This run uses the IHP SG13G2 PDK with a modified .lib file. The gates' delay, capacitance and power values were changed, so the results differ from those of the original IHP SG13G2. The other PDK files (.lef, .gds, wire RC) are unchanged.

File: config.mk
export PLATFORM = ihp-sg13g2
export DESIGN_NAME = ram_cmd_arbiter
export DESIGN_NICKNAME = d
export VERILOG_FILES = /design/src/rtl/ram_cmd_arbiter.sv
export SDC_FILE = /design/constraint.sdc
export NUM_CORES = 1
export LEC_CHECK = 0
export BUFFER_PORTS_ARGS = -buffer_cell sg13g2_buf_2
export CORE_MARGIN = 24
export CORE_UTILIZATION = 40
export DETAILED_ROUTE_END_ITERATION = 12
export LIB_FILES = /design/modified/sg13g2_stdcell_typ_1p20V_25C.lib
export PLACE_DENSITY = 0.67
export SLEW_MARGIN = 20
export SYNTH_ARGS = -nofsm -noshare
export SYNTH_HDL_FRONTEND = slang
export SYNTH_SLANG_ARGS = --single-unit
File: constraint.sdc
create_clock -name clk -period 1.25 [get_ports clk]
set_input_delay 0.25 -clock clk [delete_from_list [all_inputs] [get_ports clk]]
set_output_delay 0.25 -clock clk [all_outputs]
set_load 0.05 [all_outputs]
File: src/rtl/ram_cmd_arbiter.sv
// Round-robin arbiter that turns whole read/write transactions from two requesters
// into the RAM's two-beat command protocol and routes the response back to the owner.
module ram_cmd_arbiter #(
  parameter int ADDR_WIDTH = 8,
  parameter int TIMEOUT    = 16
) (
  input  logic                    clk,
  input  logic                    rst,
  input  logic [1:0]              req_valid,
  output logic [1:0]              req_ready,
  input  logic [1:0]              req_wr,
  input  logic [2*ADDR_WIDTH-1:0] req_addr,
  input  logic [2*ADDR_WIDTH-1:0] req_wdata,
  output logic [1:0]              rsp_valid,
  output logic [ADDR_WIDTH-1:0]   rsp_data,
  output logic                    rsp_err,
  output logic [ADDR_WIDTH+1:0]   ram_din,
  output logic                    ram_rx_valid,
  input  logic [ADDR_WIDTH-1:0]   ram_dout,
  input  logic                    ram_tx_valid
);

  localparam logic [1:0] S_IDLE = 2'd0;
  localparam logic [1:0] S_ADDR = 2'd1;
  localparam logic [1:0] S_DATA = 2'd2;
  localparam logic [1:0] S_WAIT = 2'd3;

  localparam int CNT_W = $clog2(TIMEOUT);
  localparam logic [CNT_W-1:0] CNT_LAST = CNT_W'(TIMEOUT - 1);

  logic [1:0]            state;
  logic                  last_grant;
  logic                  owner;
  logic                  wr;
  logic [ADDR_WIDTH-1:0] wdata;
  logic [CNT_W-1:0]      cnt;

  logic                  grant_any;
  logic                  grant_sel;
  logic [ADDR_WIDTH-1:0] sel_addr;
  logic [ADDR_WIDTH-1:0] sel_wdata;

  // Grant is masked during reset so no handshake can be lost to the reset edge.
  always_comb begin
    grant_any = 1'b0;
    grant_sel = 1'b0;
    req_ready = 2'b00;
    if (state == S_IDLE && !rst) begin
      case (req_valid)
        2'b01:   begin grant_any = 1'b1; grant_sel = 1'b0;        end
        2'b10:   begin grant_any = 1'b1; grant_sel = 1'b1;        end
        2'b11:   begin grant_any = 1'b1; grant_sel = ~last_grant; end
        default: begin grant_any = 1'b0; grant_sel = 1'b0;        end
      endcase
      if (grant_any) begin
        req_ready = grant_sel ? 2'b10 : 2'b01;
      end
    end
  end

  assign sel_addr  = grant_sel ? req_addr[2*ADDR_WIDTH-1:ADDR_WIDTH]  : req_addr[ADDR_WIDTH-1:0];
  assign sel_wdata = grant_sel ? req_wdata[2*ADDR_WIDTH-1:ADDR_WIDTH] : req_wdata[ADDR_WIDTH-1:0];

  // The address beat is registered on the accept edge, so only wr/wdata/owner need latching.
  always_ff @(posedge clk) begin
    if (rst) begin
      state        <= S_IDLE;
      last_grant   <= 1'b1;
      owner        <= 1'b0;
      wr           <= 1'b0;
      wdata        <= '0;
      cnt          <= '0;
      rsp_valid    <= 2'b00;
      rsp_data     <= '0;
      rsp_err      <= 1'b0;
      ram_din      <= '0;
      ram_rx_valid <= 1'b0;
    end else begin
      rsp_valid    <= 2'b00;
      rsp_data     <= '0;
      rsp_err      <= 1'b0;
      ram_din      <= '0;
      ram_rx_valid <= 1'b0;
      case (state)
        S_IDLE: begin
          if (grant_any) begin
            owner        <= grant_sel;
            last_grant   <= grant_sel;
            wr           <= req_wr[grant_sel];
            wdata        <= sel_wdata;
            ram_rx_valid <= 1'b1;
            ram_din      <= {(req_wr[grant_sel] ? 2'b00 : 2'b10), sel_addr};
            state        <= S_ADDR;
          end
        end
        S_ADDR: begin
          ram_rx_valid <= 1'b1;
          ram_din      <= wr ? {2'b01, wdata} : {2'b11, {ADDR_WIDTH{1'b0}}};
          state        <= S_DATA;
        end
        S_DATA: begin
          if (wr) begin
            rsp_valid <= owner ? 2'b10 : 2'b01;
            state     <= S_IDLE;
          end else begin
            cnt   <= '0;
            state <= S_WAIT;
          end
        end
        default: begin
          // Data on the final timeout cycle still wins over the error.
          if (ram_tx_valid) begin
            rsp_valid <= owner ? 2'b10 : 2'b01;
            rsp_data  <= ram_dout;
            state     <= S_IDLE;
          end else if (cnt == CNT_LAST) begin
            rsp_valid <= owner ? 2'b10 : 2'b01;
            rsp_err   <= 1'b1;
            state     <= S_IDLE;
          end else begin
            cnt <= cnt + CNT_W'(1);
          end
        end
      endcase
    end
  end

endmodule

File: ihp-sg13g2_excerpts/config.mk
# Some lines of ihp-sg13g2/config.mk
# The design's config.mk overrides what is set with ?=.
export DONT_USE_CELLS += \
sg13g2_lgcp_1 \
sg13g2_sighold \
sg13g2_slgcp_1 \
sg13g2_dfrbp_2
export CORE_MARGIN ?= 17.5
export PLACE_DENSITY ?= 0.65
export MIN_ROUTING_LAYER    ?= Metal2
export MAX_ROUTING_LAYER    ?= Metal5
File: ihp-sg13g2_excerpts/tech.lef
# Some lines of ihp-sg13g2/lef/sg13g2_tech.lef
LAYER Metal2
  TYPE ROUTING ;
  DIRECTION VERTICAL ;
  PITCH 0.48 ;
  WIDTH 0.20 ;
END Metal2
LAYER Metal3
  TYPE ROUTING ;
  DIRECTION HORIZONTAL ;
  PITCH 0.42 ;
  WIDTH 0.20 ;
END Metal3
LAYER Metal4
  TYPE ROUTING ;
  DIRECTION VERTICAL ;
  PITCH 0.48 ;
  WIDTH 0.20 ;
END Metal4
LAYER Metal5
  TYPE ROUTING ;
  DIRECTION HORIZONTAL ;
  PITCH 0.42 ;
  WIDTH 0.20 ;
END Metal5
# Some lines of ihp-sg13g2/lef/sg13g2_stdcell.lef
SITE CoreSite
  CLASS CORE ;
  SIZE 0.48 BY 3.78 ;
END CoreSite
File: ihp-sg13g2_excerpts/setRC.tcl
# Some lines of ihp-sg13g2/setRC.tcl
# Resistance in kohm and capacitance in pF, per um of wire. Final timing uses extracted values instead.
set_layer_rc -layer Metal2 -resistance 2.53519E-03 -capacitance 1.69121E-04
set_layer_rc -layer Metal3 -resistance 1.54329E-03 -capacitance 1.82832E-04
set_layer_rc -layer Metal4 -resistance 6.31424E-04 -capacitance 1.66454E-04
set_layer_rc -layer Metal5 -resistance 6.84051E-04 -capacitance 8.57431E-05
set_wire_rc -signal -resistance 2.07259E-03 -capacitance 1.73072E-04
set_wire_rc -clock -resistance 2.48603E-03 -capacitance 1.44812E-04
File: ihp-sg13g2_excerpts/modified/cells.lib
/* modified .lib (not the original values) */
/* An excerpt, not the whole library; the values are the modified ones that the flow read. Cells:
   for some kinds of gate, the type with the most instances after synthesis of the first run. Some
   cells of the worst setup path after synthesis of the first run are included. Delay tables are
   given for some arcs of that path, cut to the rows and columns near its slews and loads. The other
   tables are samples, cut to their first index points. Everything else is left out. */
/* /design/modified/sg13g2_stdcell_typ_1p20V_25C.lib (modified) */
library (sg13g2_stdcell_typ_1p20V_25C) {
  delay_model : table_lookup;
  capacitive_load_unit (1,pf);
  leakage_power_unit : "1pW";
  time_unit : "1ns";
  voltage_unit : "1V";
  nom_voltage : 1.2;
  power_lut_template (POWER_7x7ds1) {
    variable_1 : input_transition_time;
    variable_2 : total_output_net_capacitance;
  }
  lu_table_template (TIMING_DELAY_7x7ds1) {
    variable_1 : input_net_transition;
    variable_2 : total_output_net_capacitance;
  }
  power_lut_template (passive_POWER_7x1ds1) {
    variable_1 : input_transition_time;
  }
  cell (sg13g2_a21oi_1) {
    area : 9.072;
    cell_leakage_power : 49.2251;
    pin (Y) {
      direction : "output";
      function : "!((A1*A2)+B1)";
      timing () {
        related_pin : "A1";
        timing_sense : negative_unate;
        timing_type : combinational;
        cell_rise (TIMING_DELAY_7x7ds1) {
          index_1 ("0.0186, 0.0966");
          index_2 ("0.001, 0.0234");
          values ( \
            "0.0516012, 0.196573", \
            "0.0799126, 0.232278" \
          );
        }
      }
      internal_power () {
        related_pin : "B1";
        rise_power (POWER_7x7ds1) {
          index_1 ("0.0186, 0.0966, 0.174");
          index_2 ("0.001, 0.0234, 0.039");
          values ( \
            "0.00370403, 0.00444306, 0.00437489", \
            "0.00360585, 0.00403202, 0.00411135", \
            "0.0038602, 0.00390558, 0.00400386" \
          );
        }
      }
    }
    pin (A1) {
      direction : "input";
      capacitance : 0.00274267;
    }
    pin (A2) {
      direction : "input";
      capacitance : 0.00277504;
    }
    pin (B1) {
      direction : "input";
      capacitance : 0.00261924;
    }
  }
  cell (sg13g2_and2_1) {
    area : 9.072;
    cell_leakage_power : 59.1723;
    pin (X) {
      direction : "output";
      function : "(A*B)";
      timing () {
        related_pin : "A";
        timing_sense : positive_unate;
        timing_type : combinational;
        cell_rise (TIMING_DELAY_7x7ds1) {
          index_1 ("0.0186, 0.0966, 0.174");
          index_2 ("0.001, 0.0234");
          values ( \
            "0.0755791, 0.153993", \
            "0.112275, 0.191799", \
            "0.136357, 0.216822" \
          );
        }
      }
    }
    pin (A) {
      direction : "input";
      capacitance : 0.00195777;
    }
    pin (B) {
      direction : "input";
      capacitance : 0.00195281;
    }
  }
  cell (sg13g2_buf_1) {
    area : 7.2576;
    cell_leakage_power : 87.1504;
    pin (X) {
      direction : "output";
      function : "A";
      timing () {
        related_pin : "A";
        timing_sense : positive_unate;
        timing_type : combinational;
        cell_fall (TIMING_DELAY_7x7ds1) {
          index_1 ("0.0186, 0.0966");
          index_2 ("0.001, 0.0234, 0.039, 0.0648");
          values ( \
            "0.0479555, 0.0981808, 0.129924, 0.182153", \
            "0.077788, 0.129344, 0.161147, 0.213418" \
          );
        }
      }
    }
    pin (A) {
      direction : "input";
      capacitance : 0.00178808;
    }
  }
  cell (sg13g2_dfrbpq_1) {
    area : 48.9888;
    cell_leakage_power : 265.468;
    pin (Q) {
      direction : "output";
      function : "IQ";
      timing () {
        related_pin : "CLK";
        timing_sense : non_unate;
        timing_type : rising_edge;
        cell_fall (TIMING_DELAY_7x7ds1) {
          index_1 ("0.0186, 0.0966");
          index_2 ("0.001, 0.0234");
          values ( \
            "0.236056, 0.319951", \
            "0.293598, 0.377685" \
          );
        }
      }
    }
    pin (CLK) {
      direction : "input";
      capacitance : 0.00271429;
      internal_power () {
        rise_power (passive_POWER_7x1ds1) {
          index_1 ("0.0186, 0.0966, 0.174");
          values ( \
            "0.0152446, 0.0147115, 0.0147479" \
          );
        }
      }
    }
    pin (D) {
      direction : "input";
      capacitance : 0.00139123;
    }
    pin (RESET_B) {
      direction : "input";
      capacitance : 0.00498493;
    }
    ff (IQ,IQN) {
      clear : "RESET_B'";
      clocked_on : "CLK";
      next_state : "D";
    }
  }
  cell (sg13g2_inv_1) {
    area : 5.4432;
    cell_leakage_power : 40.9521;
    pin (Y) {
      direction : "output";
      function : "!(A)";
      timing () {
        related_pin : "A";
        timing_sense : negative_unate;
        timing_type : combinational;
        cell_rise (TIMING_DELAY_7x7ds1) {
          index_1 ("0.0186, 0.0966, 0.174");
          index_2 ("0.001, 0.0234");
          values ( \
            "0.0164518, 0.0679175", \
            "0.0318667, 0.101903", \
            "0.0395674, 0.128824" \
          );
        }
      }
    }
    pin (A) {
      direction : "input";
      capacitance : 0.00203589;
    }
  }
  cell (sg13g2_nand2_1) {
    area : 7.2576;
    cell_leakage_power : 69.8712;
    pin (Y) {
      direction : "output";
      function : "!(A*B)";
      timing () {
        related_pin : "A";
        timing_sense : negative_unate;
        timing_type : combinational;
        cell_rise (TIMING_DELAY_7x7ds1) {
          index_1 ("0.0186, 0.0966, 0.174");
          index_2 ("0.001, 0.0234");
          values ( \
            "0.0243083, 0.0929405", \
            "0.046765, 0.138579", \
            "0.0579719, 0.17474" \
          );
        }
      }
    }
    pin (A) {
      direction : "input";
      capacitance : 0.00277049;
    }
    pin (B) {
      direction : "input";
      capacitance : 0.002859;
    }
  }
  cell (sg13g2_nor2_1) {
    area : 7.2576;
    cell_leakage_power : 45.6079;
    pin (Y) {
      direction : "output";
      function : "!(A+B)";
      timing () {
        related_pin : "B";
        timing_sense : negative_unate;
        timing_type : combinational;
        cell_rise (TIMING_DELAY_7x7ds1) {
          index_1 ("0.0186, 0.0966");
          index_2 ("0.039, 0.0648, 0.108");
          values ( \
            "0.394705, 0.62146, 1.00129", \
            "0.448873, 0.676502, 1.05697" \
          );
        }
      }
    }
    pin (A) {
      direction : "input";
      capacitance : 0.00237173;
    }
    pin (B) {
      direction : "input";
      capacitance : 0.00227687;
    }
  }
  cell (sg13g2_o21ai_1) {
    area : 9.072;
    cell_leakage_power : 51.9224;
    pin (Y) {
      direction : "output";
      function : "!((A1+A2)*B1)";
      timing () {
        related_pin : "A1";
        timing_sense : negative_unate;
        timing_type : combinational;
        cell_rise (TIMING_DELAY_7x7ds1) {
          index_1 ("0.0186, 0.0966, 0.174");
          index_2 ("0.001, 0.0234");
          values ( \
            "0.0755309, 0.252699", \
            "0.107744, 0.289316", \
            "0.128689, 0.320654" \
          );
        }
      }
      internal_power () {
        related_pin : "B1";
        rise_power (POWER_7x7ds1) {
          index_1 ("0.0186, 0.0966, 0.174");
          index_2 ("0.001, 0.0234, 0.039");
          values ( \
            "0.00181245, 0.00236207, 0.00235391", \
            "0.00164831, 0.00210947, 0.00215118", \
            "0.001807, 0.00195466, 0.00210059" \
          );
        }
      }
    }
    pin (A1) {
      direction : "input";
      capacitance : 0.00313554;
    }
    pin (A2) {
      direction : "input";
      capacitance : 0.00310676;
    }
    pin (B1) {
      direction : "input";
      capacitance : 0.00298496;
    }
  }
  cell (sg13g2_or4_1) {
    area : 14.5152;
    cell_leakage_power : 73.2243;
    pin (X) {
      direction : "output";
      function : "(A+B+C+D)";
      timing () {
        related_pin : "A";
        timing_sense : positive_unate;
        timing_type : combinational;
        cell_fall (TIMING_DELAY_7x7ds1) {
          index_1 ("0.0186, 0.0966");
          index_2 ("0.001, 0.0234");
          values ( \
            "0.171419, 0.251429", \
            "0.195509, 0.2755" \
          );
        }
      }
    }
    pin (A) {
      direction : "input";
      capacitance : 0.00217379;
    }
    pin (B) {
      direction : "input";
      capacitance : 0.00209761;
    }
    pin (C) {
      direction : "input";
      capacitance : 0.00207009;
    }
    pin (D) {
      direction : "input";
      capacitance : 0.00200112;
    }
  }
  cell (sg13g2_tiehi) {
    area : 7.2576;
    cell_leakage_power : 44.1302;
    pin (L_HI) {
      direction : "output";
      function : "1";
    }
  }
}
The following results are with the modified .lib, not the original.
# [After elaboration in Yosys (flattened, before gate mapping)]
# Cells that the tools add are included.
[op_classes] addsub=1 n_lt_le_gt_ge=1 n_eq_ne=10 mux=34 bitwise=3 reduce_logical=11
[op_table] operator="$mux 2" n=12
[op_table] operator="$mux 10" n=2
[op_table] operator="$pmux 10 s2" n=1
[op_table] operator="$mux 8" n=2
[op_table] operator="$mux 4" n=3
[op_table] operator="$reduce_or 5->1" n=2
[op_table] operator="$mux 1" n=9
[op_table] operator="$pmux 4 s2" n=1
[op_table] operator="$eq 2x2->1 const B" n=3
[op_table] operator="$pmux 2 s3" n=1
[op_table] operator="$reduce_bool 5->1" n=1
[op_table] operator="$add 4x1->4 const B" n=1
[op_table] operator="$eq 2x1->1 const B" n=2
[op_table] operator="$eq 4x4->1 const B" n=1
[op_table] operator="$ne 2x1->1 const B" n=2
[op_table] operator="$ne 2x2->1 const B" n=2
[op_table] operator="$pmux 1 s2" n=2
[op_table] operator="$pmux 2 s2" n=1
[op_table] operator="$reduce_and 2->1" n=2
[op_table] operator="$reduce_and 4->1" n=1
[op_table] operator="$not 1->1" n=3
[op_table] operator="$reduce_or 3->1" n=1
[op_table] operator="$logic_not 2->1" n=1
[op_table] operator="$lt 1x2->1 const B" n=1
[op_table] operator="3 further kinds" n=3
[totals] register_bits=39 output_inout_bits=24 word_cells=71

# [Longest topological paths before layout]
# Gate-level depths: netlist of the first run.
[depth] word_depth=9 ltp_mapped=7 depth_no_buf=5

# [Least setup slack after synthesis of the first run]
# OpenSTA, ideal clock, no wires.
[synth_timing] path_type="flip-flop to output port" startpoint="register state[1]" endpoint="output req_ready[0]" arrival_ps=1195 required_ps=1000 setup_slack_ps=-195 path_stages_with_launch=5 cell_sequence="dfrbpq_1 > or4_1 > buf_1 > buf_1 > nor2_1"
[synth_via] elab_chain_cells=3
[synth_rtl] element="start, declared" line="31" text="logic [1:0] state;"
[synth_rtl] element="start signal, assigned" line="67" text="state <= S_IDLE;"
[synth_rtl] element="start signal, assigned" line="93" text="state <= S_ADDR;"
[synth_rtl] element="start signal, assigned" line="99" text="state <= S_DATA;"
[synth_rtl] element="$logic_not 2->1" line="48" text="if (state == S_IDLE && !rst) begin"
[synth_rtl] element="$logic_and 1x1->1" line="48"
[synth_rtl] element="$mux 2" line="48"
[synth_rtl] element="end, declared" line="10" text="output logic [1:0] req_ready,"
# No other way between the ends.

# [Worst setup path after layout of the first run]
[layout_timing] startpoint="register state[0]" endpoint="output req_ready[0]"
# The elaborated chain is that of the path after synthesis.

# [Use of the excerpt's cells after synthesis of the first run]
[synth_cell_usage] cell="dfrbpq_1" n=39 area_um2=1910.6
[synth_cell_usage] cell="o21ai_1" n=37 area_um2=335.7
[synth_cell_usage] cell="nand2_1" n=16 area_um2=116.1
[synth_cell_usage] cell="a21oi_1" n=14 area_um2=127.0
[synth_cell_usage] cell="nor2_1" n=14 area_um2=101.6
[synth_cell_usage] cell="and2_1" n=11 area_um2=99.8
[synth_cell_usage] cell="buf_1" n=8 area_um2=58.1
[synth_cell_usage] cell="inv_1" n=5 area_um2=27.2
[synth_cell_usage] cell="or4_1" n=1 area_um2=14.5
[synth_cell_usage] cell="tiehi" n=1 area_um2=7.3
[synth_cell_usage] cell="types not in the excerpt (17)" n=45 area_um2=524.4
[synth_cell_usage] cell="all cells" n=191 area_um2=3322.2

# [Cell delays on the worst setup path before layout of the first run]
# OpenSTA, ideal clock, no wires.
[synth_launch] path_type="flip-flop to output port" launch_clock_arrival_ns=0.0000
[synth_path_arcs] cell="dfrbpq_1" arc="CLK->Q" edge_in_out="rise->fall" in_slew_ns=0.0000 load_pF=0.0153 cell_delay_ns=0.2760
[synth_path_arcs] cell="or4_1" arc="A->X" edge_in_out="fall->fall" in_slew_ns=0.0850 load_pF=0.0018 cell_delay_ns=0.1947
[synth_path_arcs] cell="buf_1" arc="A->X" edge_in_out="fall->fall" in_slew_ns=0.0352 load_pF=0.0098 cell_delay_ns=0.0741
[synth_path_arcs] cell="buf_1" arc="A->X" edge_in_out="fall->fall" in_slew_ns=0.0367 load_pF=0.0274 cell_delay_ns=0.1135
[synth_path_arcs] cell="nor2_1" arc="B->Y" edge_in_out="fall->rise" in_slew_ns=0.0835 load_pF=0.0500 cell_delay_ns=0.5368
[synth_path_end] arrival_ns=1.1950 required_ns=1.0000 setup_slack_ns=-0.1950

The following results are with the modified .lib, not the original.
==> flow_metrics.tcl, run 1 <==
set metrics [dict create \
    status "completed" \
    core_area_um2 7887 \
    yosysWarnings 1 \
    slew_headroom_pct 91.58 \
    clock_skew_ps 6.634 \
    first_iter_violations 103 \
    worstPathArrival_ps 990 \
    design_area_um2 4636 \
    max_cap_violations 0 \
    cts_root_buffer "buf_4" \
    grt_overflow 0 \
    track_usage_pct 5.376 \
    initial_core_util_pct 42.12 \
    grt_setup_unrepaired "true" \
    cts_tree "built" \
    synthXorXnorAreaFrac_pct 0 \
    synth_area_um2 3322 \
    die_w_um 139.1 \
    synth_comb_area_leader "simple AND/OR/NAND/NOR gates" \
    antenna_found_initial 0 \
    min_delay_path_depth 2 \
    tns_ps 0 \
    reg2reg_slack_ps 60 \
    critical_path.endpoint_type "primary output" \
    detail_route.vias_per_cell 5.012 \
    die_y_um 139.1 \
    slew_viol_final 0 \
    synth.area.top_cells "dfrbpq_1 (58%), o21ai_1 (10%), a21oi_1 (3.8%)" \
    ys_top_cells_by_count "dfrbpq_1 (39), o21ai_1 (37), nand2_1 (16)" \
    final.min_clock_period_ps 1239 \
    layout-drive-gt1-share_pct 30.77 \
    max_freq_mhz 807.4 \
    drv_fanout 0 \
    post_synth.cell_area_avg_um2 17.39 \
    synth.top_cell.area_share_pct 57.51 \
    fin_ws_ps 11.42 \
    seq_area_frac_synth_pct 57.51 \
    drt-metal2-wl_um 4291 \
    first_pass_iters 4 \
    synth_top_area_cell "dfrbpq_1" \
    die_area_um2 19360 \
    fin_crit_sh_pct 99.09 \
    clk_pin_slew_worst_paths_ps 40 \
    gp_congestion 0.5170 \
    path_max_fanout 4 \
    grt_max_degree 9 \
    grt_pass1_wl_um 11170 \
    synthSimpleGateAreaFrac_pct 21.85 \
    tapCellCount 0 \
    start_kind "register" \
    metal3_length_um 3327 \
    wl_per_cell_um 22.78 \
    hp-start "ram_dout[0]" \
    crit_start "state[0]" \
    instances_no_fill 338 \
    metal4_length_um 81 \
    ant_nets 0 \
    synth-seq-cells 39 \
    cts_buffer_depth 2 \
    numCtsBuffers 9 \
    grt_pass1_vias 1755 \
    fp-row-count 23 \
    cts_max_level 3 \
    numPortBuffers 70 \
    place_area_um2 4302 \
    vias 1694 \
    yosysMostFrequentCell "dfrbpq_1" \
    yosys-mux-area-fraction_pct 0 \
    r2r_cells 5 \
    hold_viol_final 0 \
    final_nets 386 \
    power_density_nw_per_um2 827.7 \
    antenna_cells 0 \
    dp_cells 315 \
    endpoint "req_ready[0]" \
    io_pins 71 \
    synth_cell_types 27 \
    place_ws_ps 34.04 \
    timing.rr.start "state[0]" \
    top_layer "Metal4" \
    drc_errors 0 \
    setup_viol 0 \
    crit_type "register to primary output" \
    cp.required_ps 1000 \
    clk_latency_ps 190 \
    cts_sinks 39 \
    peakVddDrop_mv 5.096 \
    synth-compound-area-share_pct 15.57 \
    syn2layout_area_growth_pct 39.54 \
    r2r_end "cnt[2]" \
    syn_inst 191 \
    cts_hold_buf 0 \
    totalWireLength_um 7700 \
    worstMarginPinSlew_ps 211.2 \
    p_leak_nw 164.5 \
    dp_hpwl_um 6071 \
    ys.flop_type "dfrbpq_1" \
    min_path_type "input port to register" \
]
## cells in the final DEF (no fill, tap or decap), drive strengths merged, types with 4 or more instances in the layout
cell type	count
nand2	17
o21ai	37
a21oi	14
nor2	16
dfrbpq	39
nor2b	4
buf	119
and2	11
nor3	8
tiehi	39
nand3	14
inv	6
## per-stage QoR
stage          utilization [%]  power (mW)  hold slack (ps)
2_1_floorplan                -       2.840            348.6
3_3_place_gp             54.54       3.027            403.8
3_5_place_dp             54.54       3.032            403.3
4_1_cts                  57.23       3.821            211.5
5_1_grt                  58.78       3.968            196.8
6_report                 58.78       3.837            220.9
## worst min path at each step
stage	to
6_report	rsp_data[0]
5_1_grt	rsp_data[3]
4_1_cts	rsp_data[0]
3_5_place_dp	rsp_valid[0]
3_3_place_gp	wdata[2]
2_1_floorplan	rsp_err
## worst max-delay path: stages, from the launching register on
cell and delay (ps):
dfrbpq_2 300, buf_2 90, or4_1 210, nor2_2 100, buf_8 100
## sequential cells by signal (all words and copies together), names as in the netlist
register	flops
cnt	4
last_grant	1
owner	1
ram_din	10
ram_rx_valid	1
rsp_data	8
rsp_err	1
rsp_valid	2
state	2
wdata	8
wr	1
## layout make-up
cell class                      instances  area (um^2)
Clock buffer                           10        145.2
Fill cell                             453         3251
Inverter                                6        34.47
Multi-Input combinational cell        135         1286
Sequential cell                        39         1914
Tie cell                               39        283.0
Timing Repair Buffer                  109        972.5
## power breakdown
| group | switching [mW] | total, mW | internal, mW |
|---|---|---|---|
| registers | 0.0294 | 2.54 | 2.51 |
| clock network | 0.263 | 0.760 | 0.497 |
| logic | 0.267 | 0.539 | 0.273 |
| total | 0.559 | 3.84 | 3.28 |
## kinds of logic after synthesis
group / Yosys count
AND/OR/NAND/NOR: 80
AO/OA/AOI/OAI: 55
flip-flops: 39
buffers and inverters: 16
other: 1
## repair_timing
item / in CTS / in global routing
pin swaps: 2 / 5
setup buffers: 5 / 11
endpoints found under the setup margin: 2 / 35
gates resized for setup: 6 / 13
## per-layer routing
| layer | up-vias | global-route usage (%) |
|---|---|---|
| Metal1 | 950 | - |
| Metal2 | 720 | 13.70 |
| Metal3 | 24 | 8.415 |
| Metal4 | 0 | 0 |
| Metal5 | - | 0 |
Power figures use the tool's default switching activity.
==> run 2, diff against run 1 <==
--- a/config.mk
+++ b/config.mk
@@ -8,6 +8,7 @@
 export BUFFER_PORTS_ARGS = -buffer_cell sg13g2_buf_2
 export CORE_MARGIN = 24
 export CORE_UTILIZATION = 40
+export CTS_CLUSTER_DIAMETER = 30
 export DETAILED_ROUTE_END_ITERATION = 12
 export LIB_FILES = /design/modified/sg13g2_stdcell_typ_1p20V_25C.lib
 export PLACE_DENSITY = 0.67
==> constraint.sdc (replaced) <==
create_clock -name clk -period 1.25 [get_ports clk]
set_input_delay 0.125 -clock clk [delete_from_list [all_inputs] [get_ports clk]]
set_output_delay 0.125 -clock clk [all_outputs]
set_load 0.05 [all_outputs]
The following results are with the modified .lib, not the original.
==> run 2 against run 1 <==
Net effect: utilization shrank 0.35 points; clock power fell by 1%; sequential share of layout area grew 0.24 points; worst setup slack improved by 21 ps; register-to-register slack better by 20 ps; combinational power is 3.9% lower; critical endpoint unchanged.
==> flow_metrics.tcl, run 2 (synthesis results as in run 1) <==
set metrics [dict create \
    fp-row-count 23 \
    syn2layout_area_growth_pct 38.72 \
    clk_pin_slew_worst_paths_ps 40 \
    worstPathArrival_ps 1090 \
    first_iter_violations 117 \
    top_usage_layer "Metal2" \
    min_path_type "input port to register" \
    numPortBuffers 70 \
    start_kind "register" \
    grt_pass1_vias 1722 \
    path_buf_inv 3 \
    power_density_nw_per_um2 826.4 \
    top_regs "ram_din (10), rsp_data (8), wdata (8)" \
    final_common_cell "buf_2" \
    max_cap_violations 0 \
    crit_type "register to primary output" \
    gr-usage-metal2_pct 13.96 \
    cts_buffer_depth 2 \
    gp_congestion 0.5164 \
    die_area_um2 19360 \
    core_area_um2 7887 \
    switchingPower_mw 0.5432 \
    antenna_cells 0 \
    internal_power_mw 3.265 \
    instances_no_fill 335 \
    critical_path.endpoint_type "primary output" \
    first_pass_iters 5 \
    fillers 443 \
    cp_top_family "simple AND/OR/NAND/NOR gates" \
    peakVddDrop_mv 5.918 \
    grt_max_degree 9 \
    p_seq_share_pct 66.7 \
    p_leak_nw 165.9 \
    fin_crit_sh_pct 97.39 \
    grt_overflow 0 \
    slew_viol_final 0 \
    max_freq_mhz 821.5 \
    path_cells "buf_1 > or4_1 > buf_4 > nor2_2 > buf_8" \
    cts_tree "built" \
    layout-drive-gt1-share_pct 31.04 \
    tns_ps 0 \
    largest_register_ffs 10 \
    grt_setup_unrepaired "true" \
    clk_latency_ps 190 \
    vias 1695 \
    detail_route.vias_per_cell 5.060 \
    hold_viol_final 0 \
    die_y_um 139.1 \
    wl_per_cell_um 22.24 \
    setup_viol 0 \
    critPathSlowestCell "dfrbpq_2" \
    initial_core_util_pct 42.12 \
    utilization_pct 58.43 \
    cts_root_buffer "buf_4" \
    dp_cells 319 \
    numCtsBuffers 9 \
    fin_ws_ps 32.66 \
    swShare_pct 14.26 \
    drv_fanout 0 \
    final.min_clock_period_ps 1217 \
    cts_max_level 3 \
    worstMarginPinSlew_ps 171.3 \
    path_max_fanout 7 \
    crit_start "state[0]" \
    r2r_cells 6 \
    cp.required_ps 1120 \
    hp-start "ram_dout[1]" \
    drc_errors 0 \
    antenna_found_initial 0 \
    final_nets 383 \
    clock_skew_ps 7.251 \
    slew_headroom_pct 93.17 \
    cts_hold_buf 0 \
    timing.rr.start "state[0]" \
    ant_nets 0 \
    status "completed" \
    dp_hpwl_um 6092 \
    track_usage_pct 5.340 \
    tapCellCount 0 \
    power_frac_comb_pct 13.6 \
    grtUsagemetal4_pct 0 \
    cts_sinks 39 \
    die_w_um 139.1 \
    clock_power_share_pct 19.7 \
    place_area_um2 4333 \
    io_pins 71 \
    mostFrequentLayoutCells "buf_2 (74), tiehi (39), o21ai_1 (37), dfrbpq_1 (37), buf_1 (29)" \
    totalWireLength_um 7452 \
    place_ws_ps 29.56 \
    min_delay_path_depth 2 \
    regMostFlops "ram_din" \
    crit_cells 5 \
    design_area_um2 4609 \
    metal3_usage_pct 8.089 \
    critical_path.max_stage_delay_ps 300 \
    grt_pass1_wl_um 11250 \
]
## run 2: cell types whose count changed in the layout (fill, tap and decap cells not counted)
cell and delta:
nand2_1 -1, nor2_2 -1, and2_2 +1, buf_1 -2, nand2_2 +1, nor2_1 +1
and2_1 -1, buf_4 -1
## run 2: metrics by stage
stage / power [mW] / hold WS, ps
6_report: 3.808 / 100.7
5_1_grt: 3.926 / 73.68
2_1_floorplan: 2.840 / 223.6
4_1_cts: 3.803 / 86.79
3_3_place_gp: 3.037 / 297.6
3_5_place_dp: 3.044 / 299.1
## run 2: metal layers
layer   part of all wire [%]  wire length (um)
Metal2                    55              4094
Metal3                    43              3202
Metal4                   2.1               155
Metal5                     0                 0
## run 2: final cells by class
class                   count  area [um^2]  share of cell area, %
flip-flops and latches     39         1914                  41.54
clock buffers              10        145.2                  3.150
multi-input cells         135         1288                  27.95
tie cells                  39        283.0                  6.142
repair buffers            106        943.5                  20.47
inverters                   6        34.47                 0.7480
## run 2: worst paths after layout
path             endpoint  slack [ps]
max          req_ready[0]          30
min           rsp_data[1]         100
max reg2reg        cnt[1]          80
min reg2reg      wdata[1]         420
## run 2: repair_timing
| item | 4_1_cts | 5_1_grt |
|---|---|---|
| resized for setup | 6 | 12 |
| setup endpoints to repair | 2 | 21 |
| setup buffers | 1 | 6 |
| pin swaps | 1 | 3 |
## run 2: power groups by stage
| stage | clock (mW) | combinational (mW) | sequential, mW |
|---|---|---|---|
| floorplan | 0 | 0.228 | 2.61 |
| global placement | 0 | 0.480 | 2.56 |
| detailed placement | 0 | 0.484 | 2.56 |
| CTS | 0.766 | 0.498 | 2.54 |
| global route | 0.817 | 0.564 | 2.55 |
| finish | 0.749 | 0.518 | 2.54 |
==> run 3, diff against run 2 <==
--- a/config.mk
+++ b/config.mk
@@ -5,6 +5,7 @@
 export SDC_FILE = /design/constraint.sdc
 export NUM_CORES = 1
 export LEC_CHECK = 0
+export ABC_AREA = 1
 export BUFFER_PORTS_ARGS = -buffer_cell sg13g2_buf_2
 export CORE_MARGIN = 24
 export CORE_UTILIZATION = 40
The following results are with the modified .lib, not the original.
==> run 3 against run 2 <==
Net effect: register-to-register slack got worse by 60 ps; first-iteration DRC count fell by 45%; area after synthesis increased by 1.3%; count of clock-buffer cells in the layout is the same; largest power group unchanged; combinational power rose by 34%; critical path type is now register to register.
==> flow_metrics.tcl, run 3 <==
set metrics [dict create \
    status "completed" \
    hold_viol_final 0 \
    critical_path.max_stage_delay_ps 280 \
    layout-drive-gt1-share_pct 27.78 \
    ys_top_cells_by_count "dfrbpq_1 (39), nand2_1 (39), inv_1 (31)" \
    grt_overflow 0 \
    final_nets 408 \
    cts_max_level 3 \
    path_cells "nor2_2 > nand2_2 > buf_1 > nor2_2 > buf_8 > buf_1 > o21ai_1 > a21oi_1" \
    hp-start "ram_dout[2]" \
    post_synth.cell_area_avg_um2 15.73 \
    initial_core_util_pct 42.23 \
    min_delay_path_depth 3 \
    tapCellCount 0 \
    ant_nets 0 \
    vias 1709 \
    slew_viol_final 0 \
    drc_errors 0 \
    numPortBuffers 70 \
    dp_cells 328 \
    critPathSlowestCell "dfrbpq_2" \
    wl_per_cell_um 20.38 \
    drv_fanout 0 \
    min_path_type "input port to register" \
    grt_max_degree 9 \
    cts_buffer_depth 2 \
    first_pass_iters 4 \
    cts_root_buffer "buf_4" \
    p_leak_nw 170.9 \
    core_area_um2 7971 \
    die_y_um 139.7 \
    max_freq_mhz 812.4 \
    die_w_um 139.7 \
    track_usage_pct 5.097 \
    grt_pass1_vias 1734 \
    final.min_clock_period_ps 1231 \
    instances_no_fill 360 \
    fp-row-count 23 \
    slew_headroom_pct 93.21 \
    gp_congestion 0.5469 \
    cp.required_ps 1250 \
    cp_top_family "simple AND/OR/NAND/NOR gates" \
    worstMarginPinSlew_ps 170.3 \
    setup_viol 0 \
    tns_ps 0 \
    clk_latency_ps 190 \
    r2r_end "wdata[1]" \
    hold-path-endpoint "rsp_data[2]" \
    antenna_cells 0 \
    synth_top_area_cell "dfrbpq_1" \
    path_buf_inv 3 \
    fin_crit_sh_pct 98.48 \
    hold_ws_ps 80.62 \
    synth_area_um2 3366 \
    top_regs "ram_din (10), rsp_data (8), wdata (8)" \
    grt_pass1_wl_um 10640 \
    reg2reg_slack_ps 20 \
    regMostFlops "ram_din" \
    dp_hpwl_um 5765 \
    antenna_found_initial 0 \
    totalWireLength_um 7336 \
    synth-seq-cells 39 \
    power_density_nw_per_um2 863.7 \
    first_iter_violations 64 \
    r2r_cells 8 \
    largest_register_ffs 10 \
    ys.flop_type "dfrbpq_1" \
    mostFrequentLayoutCells "buf_2 (71), tiehi (39), dfrbpq_1 (38)" \
    crit_type "register to register" \
    cts_sinks 39 \
    clock_skew_ps 4.095 \
    path_max_fanout 8 \
    detail_route.vias_per_cell 4.747 \
    die_area_um2 19520 \
    worstPathArrival_ps 1230 \
    final_common_cell "buf_2" \
    grt_setup_unrepaired "true" \
    timing.rr.start "state[1]" \
    start_kind "register" \
    cts_tree "built" \
    syn2layout_area_growth_pct 39.25 \
    yosysWarnings 1 \
    synth.area.top_cells "dfrbpq_1 (57%), nand2_1 (8.4%), nand2b_1 (6.7%)" \
    synth_cell_types 20 \
    io_pins 71 \
    syn_inst 214 \
    synth.top_cell.area_share_pct 56.77 \
    peakVddDrop_mv 7.444 \
    seq_area_frac_synth_pct 56.77 \
    numCtsBuffers 9 \
    max_cap_violations 0 \
    clk_pin_slew_worst_paths_ps 40 \
    critical_path.endpoint_type "register" \
]
run 3: changes by cell type after synthesis, moves of 10 or more:
cell      previous run  this run
nor2_1              14         2
inv_1                5        31
a21oi_1             14        24
nand2b_1             2        25
o21ai_1             37        20
and2_1              11         1
nand2_1             16        39
run 3: worst max path at each step:
stage | start | end | cells past startpoint
finish | state[1] | wdata[1] | 8
floorplan | state[1] | wdata[0] | 6
CTS | last_grant | req_ready[1] | 5
global route | state[1] | wdata[7] | 8
detailed placement | state[1] | ram_din[7] | 8
global placement | state[1] | cnt[0] | 7
run 3: layout make-up:
class	instances	area, um^2
inverter	32	185.1
fill	441	3284
tie	39	283.0
sequential	39	1912
multi-input combinational	135	1188
clock buffer	10	145.2
timing repair buffer	105	972.5
run 3: logic make-up after synthesis:
group                  Yosys count  synth area share [%]
AND/OR/NAND/NOR                 90                 22.43
other                            1                0.2156
buffers and inverters           39                 8.410
AO/OA/AOI/OAI                   45                 12.18
flip-flops                      39                 56.77
run 3: stage by stage:
stage                     setup WS (ps)  utilization [%]  area, um^2  power [mW]
after detailed placement          67.04            53.54        4267       3.172
after global placement            108.6            53.54        4267       3.166
after CTS                         14.27            56.27        4485       3.965
after floorplan                   171.5                -        3642       2.985
final                             19.06            58.80        4687       4.048
after global routing             -60.54            58.80        4687       4.186
run 3: report_power, final:
group,internal (mW),switching (mW)
logic,0.355,0.338
registers,2.57,0.0329
clock network,0.497,0.257
total,3.42,0.628
run 3: per-layer routing:
layer	vias to the layer above	track usage [%]	share of wire [%]	wire length (um)
Metal2	723	11.58	48	3549
Metal5	-	0	0	0
Metal1	963	-	-	-
Metal4	0	0	2.1	152
Metal3	23	9.056	50	3634
run 3: timing repair:
action	in CTS	in global routing
setup endpoints to repair	2	18
hold buffers	0	0
setup buffers	8	14
gates resized for setup	4	21
pin swaps	1	9
run 3: tightest hold or removal path, stage by stage:
cell and delay (ps):
buf_2 50, nand2_1 30, inv_1 20
